### src/rtl/uart_pkg.sv
// Shared UART definitions: frame constants and the transmitter state encoding.
// Intended to be reused by the matching receiver.
package uart_pkg;

  typedef enum logic [1:0] {
    IDLE,
    START,
    DATA,
    STOP
  } tx_state_t;

  localparam int   DATA_BITS = 8;
  localparam logic START_BIT = 1'b0;
  localparam logic STOP_BIT  = 1'b1;

  // Counter width for a bit period; never narrower than one bit.
  function automatic int cnt_width(input int clks_per_bit);
    return (clks_per_bit > 1) ? $clog2(clks_per_bit) : 1;
  endfunction

endpackage

### src/rtl/uart_tx_if.sv
// Byte-valid handshake between the Tx driver (master) and the UART transmitter (slave).
interface uart_tx_if;
  import uart_pkg::*;

  logic                 Tx_dv;
  logic [DATA_BITS-1:0] Tx_Byte;
  logic                 Tx_Active;
  logic                 Tx_Done;

  modport master (
    output Tx_dv,
    output Tx_Byte,
    input  Tx_Active,
    input  Tx_Done
  );

  modport slave (
    input  Tx_dv,
    input  Tx_Byte,
    output Tx_Active,
    output Tx_Done
  );

endinterface

### src/rtl/uart_tx.sv
// 8N1 UART transmitter: start bit, 8 data bits LSB first, stop bit, each held
// CLKS_PER_BIT clocks. All outputs come straight from registers.
module uart_tx
  import uart_pkg::*;
#(
  parameter int CLKS_PER_BIT = 4
) (
  input  logic      clk,
  input  logic      rst,
  uart_tx_if.slave  tx_if,
  output logic      Tx_Serial
);

  localparam int                CNT_W    = cnt_width(CLKS_PER_BIT);
  localparam logic [CNT_W-1:0]  CNT_LAST = CNT_W'(CLKS_PER_BIT - 1);
  localparam int                IDX_W    = $clog2(DATA_BITS);
  localparam logic [IDX_W-1:0]  IDX_LAST = IDX_W'(DATA_BITS - 1);

  tx_state_t            state_q,  state_d;
  logic [CNT_W-1:0]     cnt_q,    cnt_d;
  logic [IDX_W-1:0]     idx_q,    idx_d;
  logic [DATA_BITS-1:0] data_q,   data_d;
  logic                 serial_q, serial_d;
  logic                 active_q, active_d;
  logic                 done_q,   done_d;
  logic                 bit_end;

  // NOTE: sequential state uses non-blocking assignments so every register
  // samples the pre-edge value of every other register.
  always_ff @(posedge clk) begin
    if (rst) begin
      state_q  <= IDLE;
      cnt_q    <= '0;
      idx_q    <= '0;
      // NOTE: the byte latch is a datapath register, but it is cleared too so
      // the post-reset state is fully defined.
      data_q   <= '0;
      serial_q <= STOP_BIT;
      active_q <= 1'b0;
      done_q   <= 1'b0;
    end else begin
      state_q  <= state_d;
      cnt_q    <= cnt_d;
      idx_q    <= idx_d;
      data_q   <= data_d;
      serial_q <= serial_d;
      active_q <= active_d;
      done_q   <= done_d;
    end
  end

  assign bit_end = (cnt_q == CNT_LAST);

  // NOTE: every signal written here gets a default first, so no path through
  // the case statement can leave one unassigned and infer a latch.
  always_comb begin
    state_d  = state_q;
    cnt_d    = cnt_q;
    idx_d    = idx_q;
    data_d   = data_q;
    serial_d = serial_q;
    active_d = active_q;
    done_d   = 1'b0;

    unique case (state_q)
      IDLE: begin
        serial_d = STOP_BIT;
        active_d = 1'b0;
        if (tx_if.Tx_dv) begin
          data_d   = tx_if.Tx_Byte;
          cnt_d    = '0;
          idx_d    = '0;
          serial_d = START_BIT;
          active_d = 1'b1;
          state_d  = START;
        end
      end

      START: begin
        if (bit_end) begin
          cnt_d    = '0;
          serial_d = data_q[0];
          state_d  = DATA;
        end else begin
          cnt_d = cnt_q + 1'b1;
        end
      end

      DATA: begin
        if (bit_end) begin
          cnt_d = '0;
          if (idx_q == IDX_LAST) begin
            idx_d    = '0;
            serial_d = STOP_BIT;
            state_d  = STOP;
          end else begin
            idx_d    = idx_q + 1'b1;
            serial_d = data_q[idx_q + 1'b1];
          end
        end else begin
          cnt_d = cnt_q + 1'b1;
        end
      end

      STOP: begin
        if (bit_end) begin
          cnt_d    = '0;
          active_d = 1'b0;
          done_d   = 1'b1;
          state_d  = IDLE;
        end else begin
          cnt_d = cnt_q + 1'b1;
        end
      end

      default: state_d = IDLE;
    endcase
  end

  assign Tx_Serial       = serial_q;
  assign tx_if.Tx_Active = active_q;
  assign tx_if.Tx_Done   = done_q;

endmodule

### src/flat_wrapper.sv
// flat-port wrapper written by rule: the top's interface ports become plain ports
module uart_tx_flat import uart_pkg::*;
#(
  parameter int CLKS_PER_BIT = 4
)
  (clk, rst, Tx_Serial, tx_if_Tx_dv, tx_if_Tx_Byte, tx_if_Tx_Active, tx_if_Tx_Done);
  uart_tx_if tx_if_i ();
  input  logic clk;
  input  logic rst;
  output logic Tx_Serial;
  input wire logic [$bits(tx_if_i.Tx_dv)-1:0] tx_if_Tx_dv;
  input wire logic [$bits(tx_if_i.Tx_Byte)-1:0] tx_if_Tx_Byte;
  output wire logic [$bits(tx_if_i.Tx_Active)-1:0] tx_if_Tx_Active;
  output wire logic [$bits(tx_if_i.Tx_Done)-1:0] tx_if_Tx_Done;
  assign tx_if_i.Tx_dv = tx_if_Tx_dv;
  assign tx_if_i.Tx_Byte = tx_if_Tx_Byte;
  assign tx_if_Tx_Active = tx_if_i.Tx_Active;
  assign tx_if_Tx_Done = tx_if_i.Tx_Done;
  uart_tx #(.CLKS_PER_BIT(CLKS_PER_BIT)) u_core (.clk(clk), .rst(rst), .tx_if(tx_if_i), .Tx_Serial(Tx_Serial));
endmodule
### config.mk
export PLATFORM = asap7
export DESIGN_NAME = uart_tx_flat
export DESIGN_NICKNAME = d
export VERILOG_FILES = /design/src/rtl/uart_pkg.sv /design/src/rtl/uart_tx_if.sv /design/src/rtl/uart_tx.sv /design/src/flat_wrapper.sv
export SDC_FILE = /design/constraint.sdc
export NUM_CORES = 1
export LEC_CHECK = 0
export BUFFER_PORTS_ARGS = -buffer_cell BUFx2_ASAP7_75t_R
export CAP_MARGIN = 10
export CORE_MARGIN = 1
export CORE_UTILIZATION = 25
export CORNER = BC
export CTS_CLUSTER_SIZE = 25
export DETAILED_ROUTE_END_ITERATION = 6
export GPL_TIMING_DRIVEN = 0
export SYNTH_ARGS = -nofsm -noshare
export SYNTH_HDL_FRONTEND = slang
export SYNTH_SLANG_ARGS = --single-unit
### constraint.sdc
# times in ps, capacitances in fF
create_clock -name clk -period 184 [get_ports clk]
set_input_delay 36.8 -clock clk [delete_from_list [all_inputs] [get_ports clk]]
set_output_delay 36.8 -clock clk [all_outputs]
set_load 1 [all_outputs]
==> qor.yml, run 1 <==
routing:
  vias: 905
  route.detailed.drc: 0
  drt-pass1-iter-count: 2
  wl_m3_um: 113
  drt-vias-per-instance: 5.32
  route.layer.m2.wl_um: 96
  final_antenna_net_count: 0
  route.m4.wl_um: 15
  top_signal_layer_used: "M5"
  wire_per_inst_um: 1.34
  first_iter_violations: 14
  postRouteWirelength_um: 227
sta:
  tns_ps: 0
  worst_hold_slack_ps: 8.69
  final_min_period_over_clock_period_pct: 95.2
  hold_violations: 0
  fmax_mhz: 5710
  timing.final.setup_violations: 0
  slew_viol_final: 0
  grt_setup_unrepaired: "no"
  setup_slack_ps: 8.88
  worst-slew-pin-transition_ps: 43.1
  final_period_minus_worst_setup_slack_ps: 175
  skew_ps: 2.06
  max_slew_margin_pct: 86.5
global_route:
  gr-usage-all-layers_pct: 3.47
  grt_start_max_net_pins: 11
  grt_first_pass_wirelength_um: 392
  first_global_vias: 890
  globalRouteOverflowTotal: 0
clock_network:
  cts_setup_buffers: 0
  cts_inserted_buffers: 3
  hold_buffers: 0
  ctsHtreeMaxLevel: 1
  cts_root_buf: "BUFx2_ASAP7_75t_R"
  insertion_delay_ps: 32
  clock_tree.buffer_depth: 2
  cts.repair.resized: 0
  clk_pin_slew_ps: 22
  tritoncts: "done"
  clock_sink_count: 18
critical_path:
  crit_type: "flip-flop to flip-flop"
  r2r.worst_path.cells: 5
  timing.critical_path.required_ps: 217
  critPathCaptureType: "flip-flop"
  cpLargestDelayFamily: "flip-flops"
  path_cells: "INVx1, OR4x2, OA211x2, OR2x2, OA21x2"
  cp.arrival_ps: 208
  critical_path.startpoint: "u_core.state_q[0]$_SDFFE_PP0P_"
  critPathSlowestCell: "DFFHQNx1_ASAP7_75t_R"
  timing.rr.end: "u_core.Tx_Serial$_SDFFE_PP1P_"
  ff2ff_setup_slack_ps: 9
  reg2reg_from: "u_core.state_q[0]$_SDFFE_PP0P_"
  timing.critical_path.fanout_max: 7
  startpoint_type: "flip-flop"
  critical_path.max_stage_delay_ps: 56
  number_of_buffers_and_inverters_on_the_critical_path: 1
status:
  run_status: "complete, no violations"
power:
  p_comb_share_pct: 16.9
  power.sequential.fraction_pct: 58.9
  cellInternalPower_mw: 0.203
  p_sw_share_pct: 25.9
  totalPowerFinal_mw: 0.274
  leakagePower_nw: 9.71
  max-vdd-ir-drop_mv: 2.47
  switching_power_of_the_nets_mw: 0.0710
  clock_power_share_pct: 24.2
  power.density_nw_per_um2: 17200
yosys:
  synth-seq-cells: 18
  postSynthNetCount: 114
  yosys_warnings: 1
  syn-instance-count: 103
  leading_area_contributor_after_synthesis: "DFFHQNx1_ASAP7_75t_R"
  yosysSeqAreaShare_pct: 39.4
  synth_unique_cells: 26
  synth.cell_area_um2: 13.3
  netlist_top_cells_area: "DFFHQNx1_ASAP7_75t_R, OA211x2_ASAP7_75t_R, NAND2x1_ASAP7_75t_R, OR3x1_ASAP7_75t_R, AO21x1_ASAP7_75t_R"
  post-synth-top-area-fraction_pct: 39.4
  syn_avg_cell_area_um2: 0.129
job:
  timing.max_cap.violations: 0
final_layout:
  final-seq-area_um2: 5.25
  multi_input_gate_area_in_the_final_layout_um2: 6.90
  fraction_of_layout_cells_with_a_size_suffix_above_1_pct: 43.2
  final_net_count: 131
  layout-area-overhead-vs-synth_pct: 19.6
  diodes: 0
  layout.core_utilization_pct: 31.3
  fillerInstances: 250
floorplanning:
  num_rows: 26
  die_h_um: 9.30
  number_of_top_level_pins: 14
  die_footprint_um2: 86.4
  initial_core_util_pct: 26.2
  chipWidth_um: 9.30
  core_area_um2: 50.8
min_path:
  hold_end: "u_core.tx_if.Tx_Active$_SDFFE_PP0P_"
  path_type_of_the_worst_min_delay_path: "input pin to flip-flop"
  min_delay_path_depth: 2
  hold_path_startpoint: "rst"
place:
  half_perimeter_wire_length_after_placement_um: 172
  gp_congestion: 0.474
  port_buffers: 12
  detailedPlace.worstSlack_ps: 8.43
[worst reg2reg max path: stages (launching register included)]
cell                  delay (ps)
DFFHQNx1_ASAP7_75t_R          56
INVx1_ASAP7_75t_R             18
OR4x2_ASAP7_75t_R             38
OA211x2_ASAP7_75t_R           32
OR2x2_ASAP7_75t_R             16
OA21x2_ASAP7_75t_R            16
[stage by stage]
step	cell area [um^2]	cells
floorplan	13.3	103
global placement	15.7	167
detailed placement	15.7	167
CTS	15.9	170
global route	15.9	170
finish	15.9	170
[cells in the mapped netlist]
master / n
DFFHQNx1_ASAP7_75t_R: 18
INVx1_ASAP7_75t_R: 12
NAND2x1_ASAP7_75t_R: 12
OA211x2_ASAP7_75t_R: 12
OR3x1_ASAP7_75t_R: 7
AO21x1_ASAP7_75t_R: 6
AND2x2_ASAP7_75t_R: 5
AOI21x1_ASAP7_75t_R: 3
NOR2x1_ASAP7_75t_R: 3
OA21x2_ASAP7_75t_R: 3
XNOR2x2_ASAP7_75t_R: 3
AND4x1_ASAP7_75t_R: 2
BUFx2_ASAP7_75t_R: 2
BUFx6f_ASAP7_75t_R: 2
OR2x2_ASAP7_75t_R: 2
AND3x1_ASAP7_75t_R: 1
BUFx3_ASAP7_75t_R: 1
BUFx4f_ASAP7_75t_R: 1
MAJx2_ASAP7_75t_R: 1
NAND2x2_ASAP7_75t_R: 1
OAI21x1_ASAP7_75t_R: 1
OAI22x1_ASAP7_75t_R: 1
OR3x2_ASAP7_75t_R: 1
OR3x4_ASAP7_75t_R: 1
OR4x2_ASAP7_75t_R: 1
OR5x1_ASAP7_75t_R: 1
[registers in the layout, summed over array words and instances, names as in the netlist]
name	cells
u_core.Tx_Serial	1
u_core.cnt_q	2
u_core.data_q	8
u_core.idx_q	3
u_core.state_q	2
u_core.tx_if.Tx_Active	1
u_core.tx_if.Tx_Done	1
[power groups by stage]
stage | combinational, mW | clock (mW) | sequential, mW
final | 0.0464 | 0.0664 | 0.162
after floorplan | 0.0371 | 0 | 0.167
after CTS | 0.0467 | 0.0685 | 0.162
after detailed placement | 0.0466 | 0 | 0.167
after global routing | 0.0489 | 0.0722 | 0.162
after global placement | 0.0459 | 0 | 0.167
[logic make-up after synthesis]
family          Yosys count  share of synthesized area, %
simple gates             37                          25.8
compound gates           26                          21.4
buf+inv                  18                          8.76
flops                    18                          39.4
xor+xnor                  3                          3.61
fa+ha+maj                 1                         0.986
[layer usage]
layer	GRT usage (%)	vias up
M1	-	380
M2	7.53	490
M3	6.73	31
M4	1.59	4
M5	1.03	0
M6	0	0
M7	0	-
[placed cells by master, fill, tap and decap left out, drive strengths merged]
| master | synthesis | layout |
|---|---|---|
| AO21 | 6 | 6 |
| AOI21 | 3 | 3 |
| AND2 | 5 | 5 |
| INV | 12 | 12 |
| AND3 | 1 | 1 |
| OR3 | 9 | 9 |
| NAND2 | 13 | 13 |
| OR5 | 1 | 1 |
| MAJ | 1 | 1 |
| OA21 | 3 | 3 |
| OAI22 | 1 | 1 |
| OA211 | 12 | 12 |
| BUF | 6 | 21 |
| OAI21 | 1 | 1 |
| OR4 | 1 | 1 |
| NOR2 | 3 | 3 |
| AND4 | 2 | 2 |
| XNOR2 | 3 | 3 |
| DFFHQN | 18 | 18 |
| OR2 | 2 | 2 |
[layout make-up]
type                       count  share of cell area [%]
buffer                         6                    4.03
clock buffer                   3                    1.37
inverter                      12                    3.30
multi-input combinational     67                    43.3
sequential                    18                    33.0
tap                           52                    9.52
timing repair buffer          12                    5.49
[how the worst max path moves through the flow]
stage | end | cells past startpoint
floorplan | u_core.Tx_Serial$_SDFFE_PP1P_ | 5
global placement | u_core.Tx_Serial$_SDFFE_PP1P_ | 5
detailed placement | u_core.Tx_Serial$_SDFFE_PP1P_ | 5
CTS | u_core.Tx_Serial$_SDFFE_PP1P_ | 5
global route | u_core.Tx_Serial$_SDFFE_PP1P_ | 5
finish | u_core.Tx_Serial$_SDFFE_PP1P_ | 5
Power figures use the tool's default switching activity.
==> run 2: changes to the inputs <==
--- a/config.mk
+++ b/config.mk
@@ -7,6 +7,7 @@
 export LEC_CHECK = 0
 export BUFFER_PORTS_ARGS = -buffer_cell BUFx2_ASAP7_75t_R
 export CAP_MARGIN = 10
+export CORE_ASPECT_RATIO = 0.6
 export CORE_MARGIN = 1
 export CORE_UTILIZATION = 25
 export CORNER = BC
==> run 2 against run 1 <==
Net effect: via count increased by 4.1%; clock power rose by 3%; sequential cell count did not move; routed wire length up 4.4%; hold slack better by 0.35 ps; die area increased by 1.1%; non-clock buffer count unchanged; critical path depth stayed put; fmax increased by 0.98%; sequential share of layout area up 0.74 points.
==> qor.yml, run 2 (synthesis gave the netlist of run 1 again) <==
status:
  run_status: "complete, no violations"
sta:
  skew_ps: 2.16
  max_slew_margin_pct: 85.8
  timing.final.setup_violations: 0
  final_min_period_over_clock_period_pct: 94.3
  fmax_mhz: 5770
  worst-slew-pin-transition_ps: 45.5
  hold_violations: 0
  final_period_minus_worst_setup_slack_ps: 173
  worst_hold_slack_ps: 9.04
  tns_ps: 0
  slew_viol_final: 0
  grt_setup_unrepaired: "no"
min_path:
  path_type_of_the_worst_min_delay_path: "input pin to flip-flop"
routing:
  drt-vias-per-instance: 5.96
  wire_per_inst_um: 1.50
  route.layer.m2.wl_um: 118
  postRouteWirelength_um: 237
  vias: 942
  final_antenna_net_count: 0
  first_iter_violations: 16
  wl_m3_um: 88
  route.detailed.drc: 0
  drt-pass1-iter-count: 4
  route.m4.wl_um: 26
power:
  power.sequential.fraction_pct: 58.6
  cellInternalPower_mw: 0.203
  power.density_nw_per_um2: 17700
  p_sw_share_pct: 26.4
  p_comb_share_pct: 16.8
  totalPowerFinal_mw: 0.276
  max-vdd-ir-drop_mv: 3.92
  leakagePower_nw: 9.71
  clock_power_share_pct: 24.7
  switching_power_of_the_nets_mw: 0.0730
global_route:
  grt_start_max_net_pins: 11
  globalRouteOverflowTotal: 0
  first_global_vias: 822
  gr-usage-all-layers_pct: 3.57
  grt_first_pass_wirelength_um: 395
final_layout:
  largest-register: "u_core.data_q"
  largest_register_ff_count: 8
  final_net_count: 131
  largest_registers: "u_core.data_q (8), u_core.idx_q (3)"
  layout_common_cells: "DFFHQNx1_ASAP7_75t_R, BUFx2_ASAP7_75t_R, INVx1_ASAP7_75t_R, NAND2x1_ASAP7_75t_R, OA211x2_ASAP7_75t_R"
  final_common_cell: "DFFHQNx1_ASAP7_75t_R"
  layout-area-overhead-vs-synth_pct: 17.0
  fraction_of_layout_cells_with_a_size_suffix_above_1_pct: 43.2
  layoutNonFillerInstCount: 158
  diodes: 0
critical_path:
  timing.critical_path.fanout_max: 7
  crit_type: "flip-flop to flip-flop"
  startpoint_type: "flip-flop"
  timing.critical_path.required_ps: 220
  critPathSlowestCell: "DFFHQNx1_ASAP7_75t_R"
  path_cells: "INVx1, OR4x2, OA211x2, OR2x2, OA21x2"
  critical_path.max_stage_delay_ps: 57
  critPathCaptureType: "flip-flop"
  cp.arrival_ps: 210
place:
  port_buffers: 12
  dp.cells: 155
  half_perimeter_wire_length_after_placement_um: 180
  gp_congestion: 0.529
clock_network:
  tritoncts: "done"
  insertion_delay_ps: 33
  cts.repair.resized: 0
  clock_sink_count: 18
  cts_root_buf: "BUFx2_ASAP7_75t_R"
  hold_buffers: 0
  clock_tree.buffer_depth: 2
  cts_inserted_buffers: 3
  ctsHtreeMaxLevel: 1
  clk_pin_slew_ps: 23
  cts_setup_buffers: 0
floorplanning:
  die_h_um: 7.65
  number_of_top_level_pins: 14
  die_footprint_um2: 87.4
  core_area_um2: 50.4
  initial_core_util_pct: 26.4
  num_rows: 20
  chipWidth_um: 11.4
job:
  timing.max_cap.violations: 0
run 2: cell counts in the layout (fill, tap and decap cells not counted):
No cell type changed its count.
run 2: layout make-up:
class	instances	area [um^2]
Buffer	6	0.642
Clock buffer	3	0.219
Fill cell	248	34.9
Inverter	12	0.525
Multi-Input combinational cell	67	6.90
Sequential cell	18	5.25
Tap cell	40	1.17
Timing Repair Buffer	12	0.875
run 2: power groups by stage:
stage	registers, mW	logic (mW)	clock network (mW)
floorplan	0.167	0.0371	0
global placement	0.168	0.0461	0
detailed placement	0.168	0.0465	0
CTS	0.162	0.0466	0.0685
global route	0.162	0.0488	0.0728
finish	0.162	0.0464	0.0682
run 2: metrics by stage:
stage / setup slack, ps / utilization [%] / area, um^2
after floorplan: 16.8 / - / 13.3
final: 10.6 / 30.9 / 15.6
after CTS: 11.0 / 30.9 / 15.6
after global placement: 8.42 / 30.4 / 15.4
after global routing: 6.38 / 30.9 / 15.6
after detailed placement: 8.72 / 30.4 / 15.4
run 2: final timing paths:
kind,start,end,slack (ps),depth (start not counted)
worst min-delay path,rst,u_core.tx_if.Tx_Active$_SDFFE_PP0P_,9,2
worst max register to register,u_core.state_q[0]$_SDFFE_PP0P_,u_core.Tx_Serial$_SDFFE_PP1P_,11,5
worst min register to register,u_core.tx_if.Tx_Active$_SDFFE_PP0P_,u_core.tx_if.Tx_Active$_SDFFE_PP0P_,45,2
worst max-delay path,u_core.state_q[0]$_SDFFE_PP0P_,u_core.Tx_Serial$_SDFFE_PP1P_,11,5
run 2: critical path, delay by kind of cell (launching register included):
family	cells	cell delay, ps
flops	1	57
simple gates	2	54
compound gates	2	47
buf+inv	1	17
run 2: routing by layer:
metal	vias to the layer above	part of all wire [%]	track usage (%)
M7	-	0	0
M6	0	0	0
M5	0	1.7	0.688
M4	10	11	2.47
M3	55	37	5.43
M2	497	50	9.02
M1	380	-	-
==> run 3: changes to the inputs <==
--- a/config.mk
+++ b/config.mk
@@ -5,6 +5,7 @@
 export SDC_FILE = /design/constraint.sdc
 export NUM_CORES = 1
 export LEC_CHECK = 0
+export ABC_AREA = 1
 export BUFFER_PORTS_ARGS = -buffer_cell BUFx2_ASAP7_75t_R
 export CAP_MARGIN = 10
 export CORE_ASPECT_RATIO = 0.6
==> run 3 against run 2 <==
Net effect: critical path depth is 1 higher; critical path type unchanged; power up 11%; critical endpoint is now u_core.idx_q[1]$_SDFFE_PP0P_; global-route usage decreased by 0.12 points; largest power group unchanged; hold slack improved by 2.4 ps; clock power rose by 21%; largest cell class unchanged.
==> qor.yml, run 3 <==
sta:
  grt_setup_unrepaired: "no"
  hold_violations: 0
  timing.final.setup_violations: 0
  final_period_minus_worst_setup_slack_ps: 166
  worst_hold_slack_ps: 11.4
  tns_ps: 0
  setup_slack_ps: 17.7
  final_min_period_over_clock_period_pct: 90.4
  fmax_mhz: 6010
  skew_ps: 2.33
  worst-slew-pin-transition_ps: 39.3
  max_slew_margin_pct: 87.7
  slew_viol_final: 0
min_path:
  path_type_of_the_worst_min_delay_path: "input pin to flip-flop"
  hold_path_startpoint: "rst"
final_layout:
  final_net_count: 140
  layoutNonFillerInstCount: 170
  largest_registers: "u_core.data_q (8), u_core.idx_q (3)"
  multi_input_gate_area_in_the_final_layout_um2: 7.48
  post-route-cell-area_um2: 16.4
  fraction_of_layout_cells_with_a_size_suffix_above_1_pct: 35.2
  final-seq-area_um2: 5.25
  largest-register: "u_core.data_q"
  layout_common_cells: "INVx1_ASAP7_75t_R, DFFHQNx1_ASAP7_75t_R, BUFx2_ASAP7_75t_R"
  diodes: 0
  fillerInstances: 274
  largest_register_ff_count: 8
  layout-area-overhead-vs-synth_pct: 18.0
critical_path:
  crit_type: "flip-flop to flip-flop"
  critPathSlowestCell: "DFFHQNx1_ASAP7_75t_R"
  timing.critical_path.required_ps: 211
  timing.critical_path.fanout_max: 9
  number_of_buffers_and_inverters_on_the_critical_path: 1
  path_cells: "AND2x4, NAND2x2, INVx3, AO21x2, OR2x2, AOI21x1"
  critical_path.max_stage_delay_ps: 53
  reg2reg_from: "u_core.state_q[1]$_SDFFE_PP0P_"
  cpLargestDelayFamily: "simple AND/OR/NAND/NOR gates"
  cp.arrival_ps: 194
  critPathCaptureType: "flip-flop"
  critical_path.startpoint: "u_core.state_q[1]$_SDFFE_PP0P_"
  startpoint_type: "flip-flop"
floorplanning:
  chipWidth_um: 11.6
  core_area_um2: 54.2
  num_rows: 21
  number_of_top_level_pins: 14
  initial_core_util_pct: 25.7
  die_h_um: 7.78
  die_footprint_um2: 90.5
yosys:
  netlist_top_cells_area: "DFFHQNx1_ASAP7_75t_R, NOR2x1_ASAP7_75t_R, OA211x2_ASAP7_75t_R, NAND2x1_ASAP7_75t_R, OA21x2_ASAP7_75t_R"
  synth.cell_area_um2: 13.9
  postSynthNetCount: 122
  yosysSeqAreaShare_pct: 37.7
  synthArstFlopShare_pct: 0
  leading_area_contributor_after_synthesis: "DFFHQNx1_ASAP7_75t_R"
  synthTopCellsByCount: "DFFHQNx1_ASAP7_75t_R, INVx1_ASAP7_75t_R, NOR2x1_ASAP7_75t_R, NAND2x1_ASAP7_75t_R"
  synth-seq-cells: 18
  syn_avg_cell_area_um2: 0.125
  synth-main-ff-cell: "DFFHQNx1_ASAP7_75t_R"
  synth_unique_cells: 25
  syn-instance-count: 111
  yosys_warnings: 1
  post-synth-top-area-fraction_pct: 37.7
global_route:
  grt_start_max_net_pins: 11
  gr-usage-all-layers_pct: 3.45
  grt_first_pass_wirelength_um: 406
  grt-busiest-layer: "M2"
  globalRouteOverflowTotal: 0
  gr_util_m2_pct: 9.19
  grt_util_m4_pct: 2.12
  grt.m3_usage_pct: 5.46
  first_global_vias: 876
routing:
  postRouteWirelength_um: 234
  final_antenna_net_count: 0
  route.detailed.drc: 0
  drt-vias-per-instance: 5.43
  wire_per_inst_um: 1.38
  first_iter_violations: 8
  vias: 923
  drt-pass1-iter-count: 2
power:
  power.density_nw_per_um2: 18700
  max-vdd-ir-drop_mv: 5.61
  leakagePower_nw: 9.21
clock_network:
  hold_buffers: 0
  cts_setup_buffers: 0
  insertion_delay_ps: 33
  cts_root_buf: "BUFx2_ASAP7_75t_R"
  clock_sink_count: 18
  cts.repair.resized: 0
  ctsHtreeMaxLevel: 1
  tritoncts: "done"
  cts_inserted_buffers: 3
  clock_tree.buffer_depth: 2
  clk_pin_slew_ps: 24
place:
  area_of_placed_instances_um2: 16.1
  detailedPlace.worstSlack_ps: 16.3
  dp.cells: 166
  port_buffers: 13
  gp_congestion: 0.519
  half_perimeter_wire_length_after_placement_um: 196
status:
  run_status: "complete, no violations"
job:
  timing.max_cap.violations: 0
-- run 3: final cells by class --
class | instances | area share, %
clock buffer | 4 | 2.04
sequential | 18 | 31.9
inverter | 19 | 5.24
buffer | 4 | 2.04
tap | 42 | 7.45
timing repair buffer | 13 | 5.77
multi-input combinational | 70 | 45.5
-- run 3: cells by family (layout without fill, tap and decap cells) --
| group | after synthesis | after routing | share of synthesized area, % |
|---|---|---|---|
| AND/OR/NAND/NOR | 35 | 35 | 24.9 |
| AO/OA/AOI/OAI | 33 | 33 | 26.5 |
| buffers and inverters | 23 | 40 | 8.59 |
| flip-flops | 18 | 18 | 37.7 |
| XOR/XNOR | 2 | 2 | 2.30 |
-- run 3: worst paths after layout --
check | end | slack [ps] | cells past startpoint
worst max-delay path | u_core.idx_q[1]$_SDFFE_PP0P_ | 18 | 6
worst min-delay path | u_core.idx_q[1]$_SDFFE_PP0P_ | 11 | 2
worst max register to register | u_core.idx_q[1]$_SDFFE_PP0P_ | 18 | 6
worst min register to register | u_core.tx_if.Tx_Active$_SDFFE_PP0P_ | 46 | 2
-- run 3: routing by layer --
layer  wire, um  vias up
M7            0        -
M6            0        0
M5            4        0
M4           21        4
M3           87       31
M2          120      492
M1            -      396
-- run 3: power by group --
part | switching, mW | internal [mW] | leakage (nW)
Sequential | 0.00770 | 0.158 | 2.90
Combinational | 0.0302 | 0.0289 | 6.10
Clock | 0.0472 | 0.0352 | 0.217
-- run 3: per-stage QoR --
step	total power, mW	utilization, %
after global placement	0.231	29.7
after floorplan	0.219	-
after detailed placement	0.232	29.7
after CTS	0.310	30.3
after global routing	0.317	30.3
final	0.308	30.3
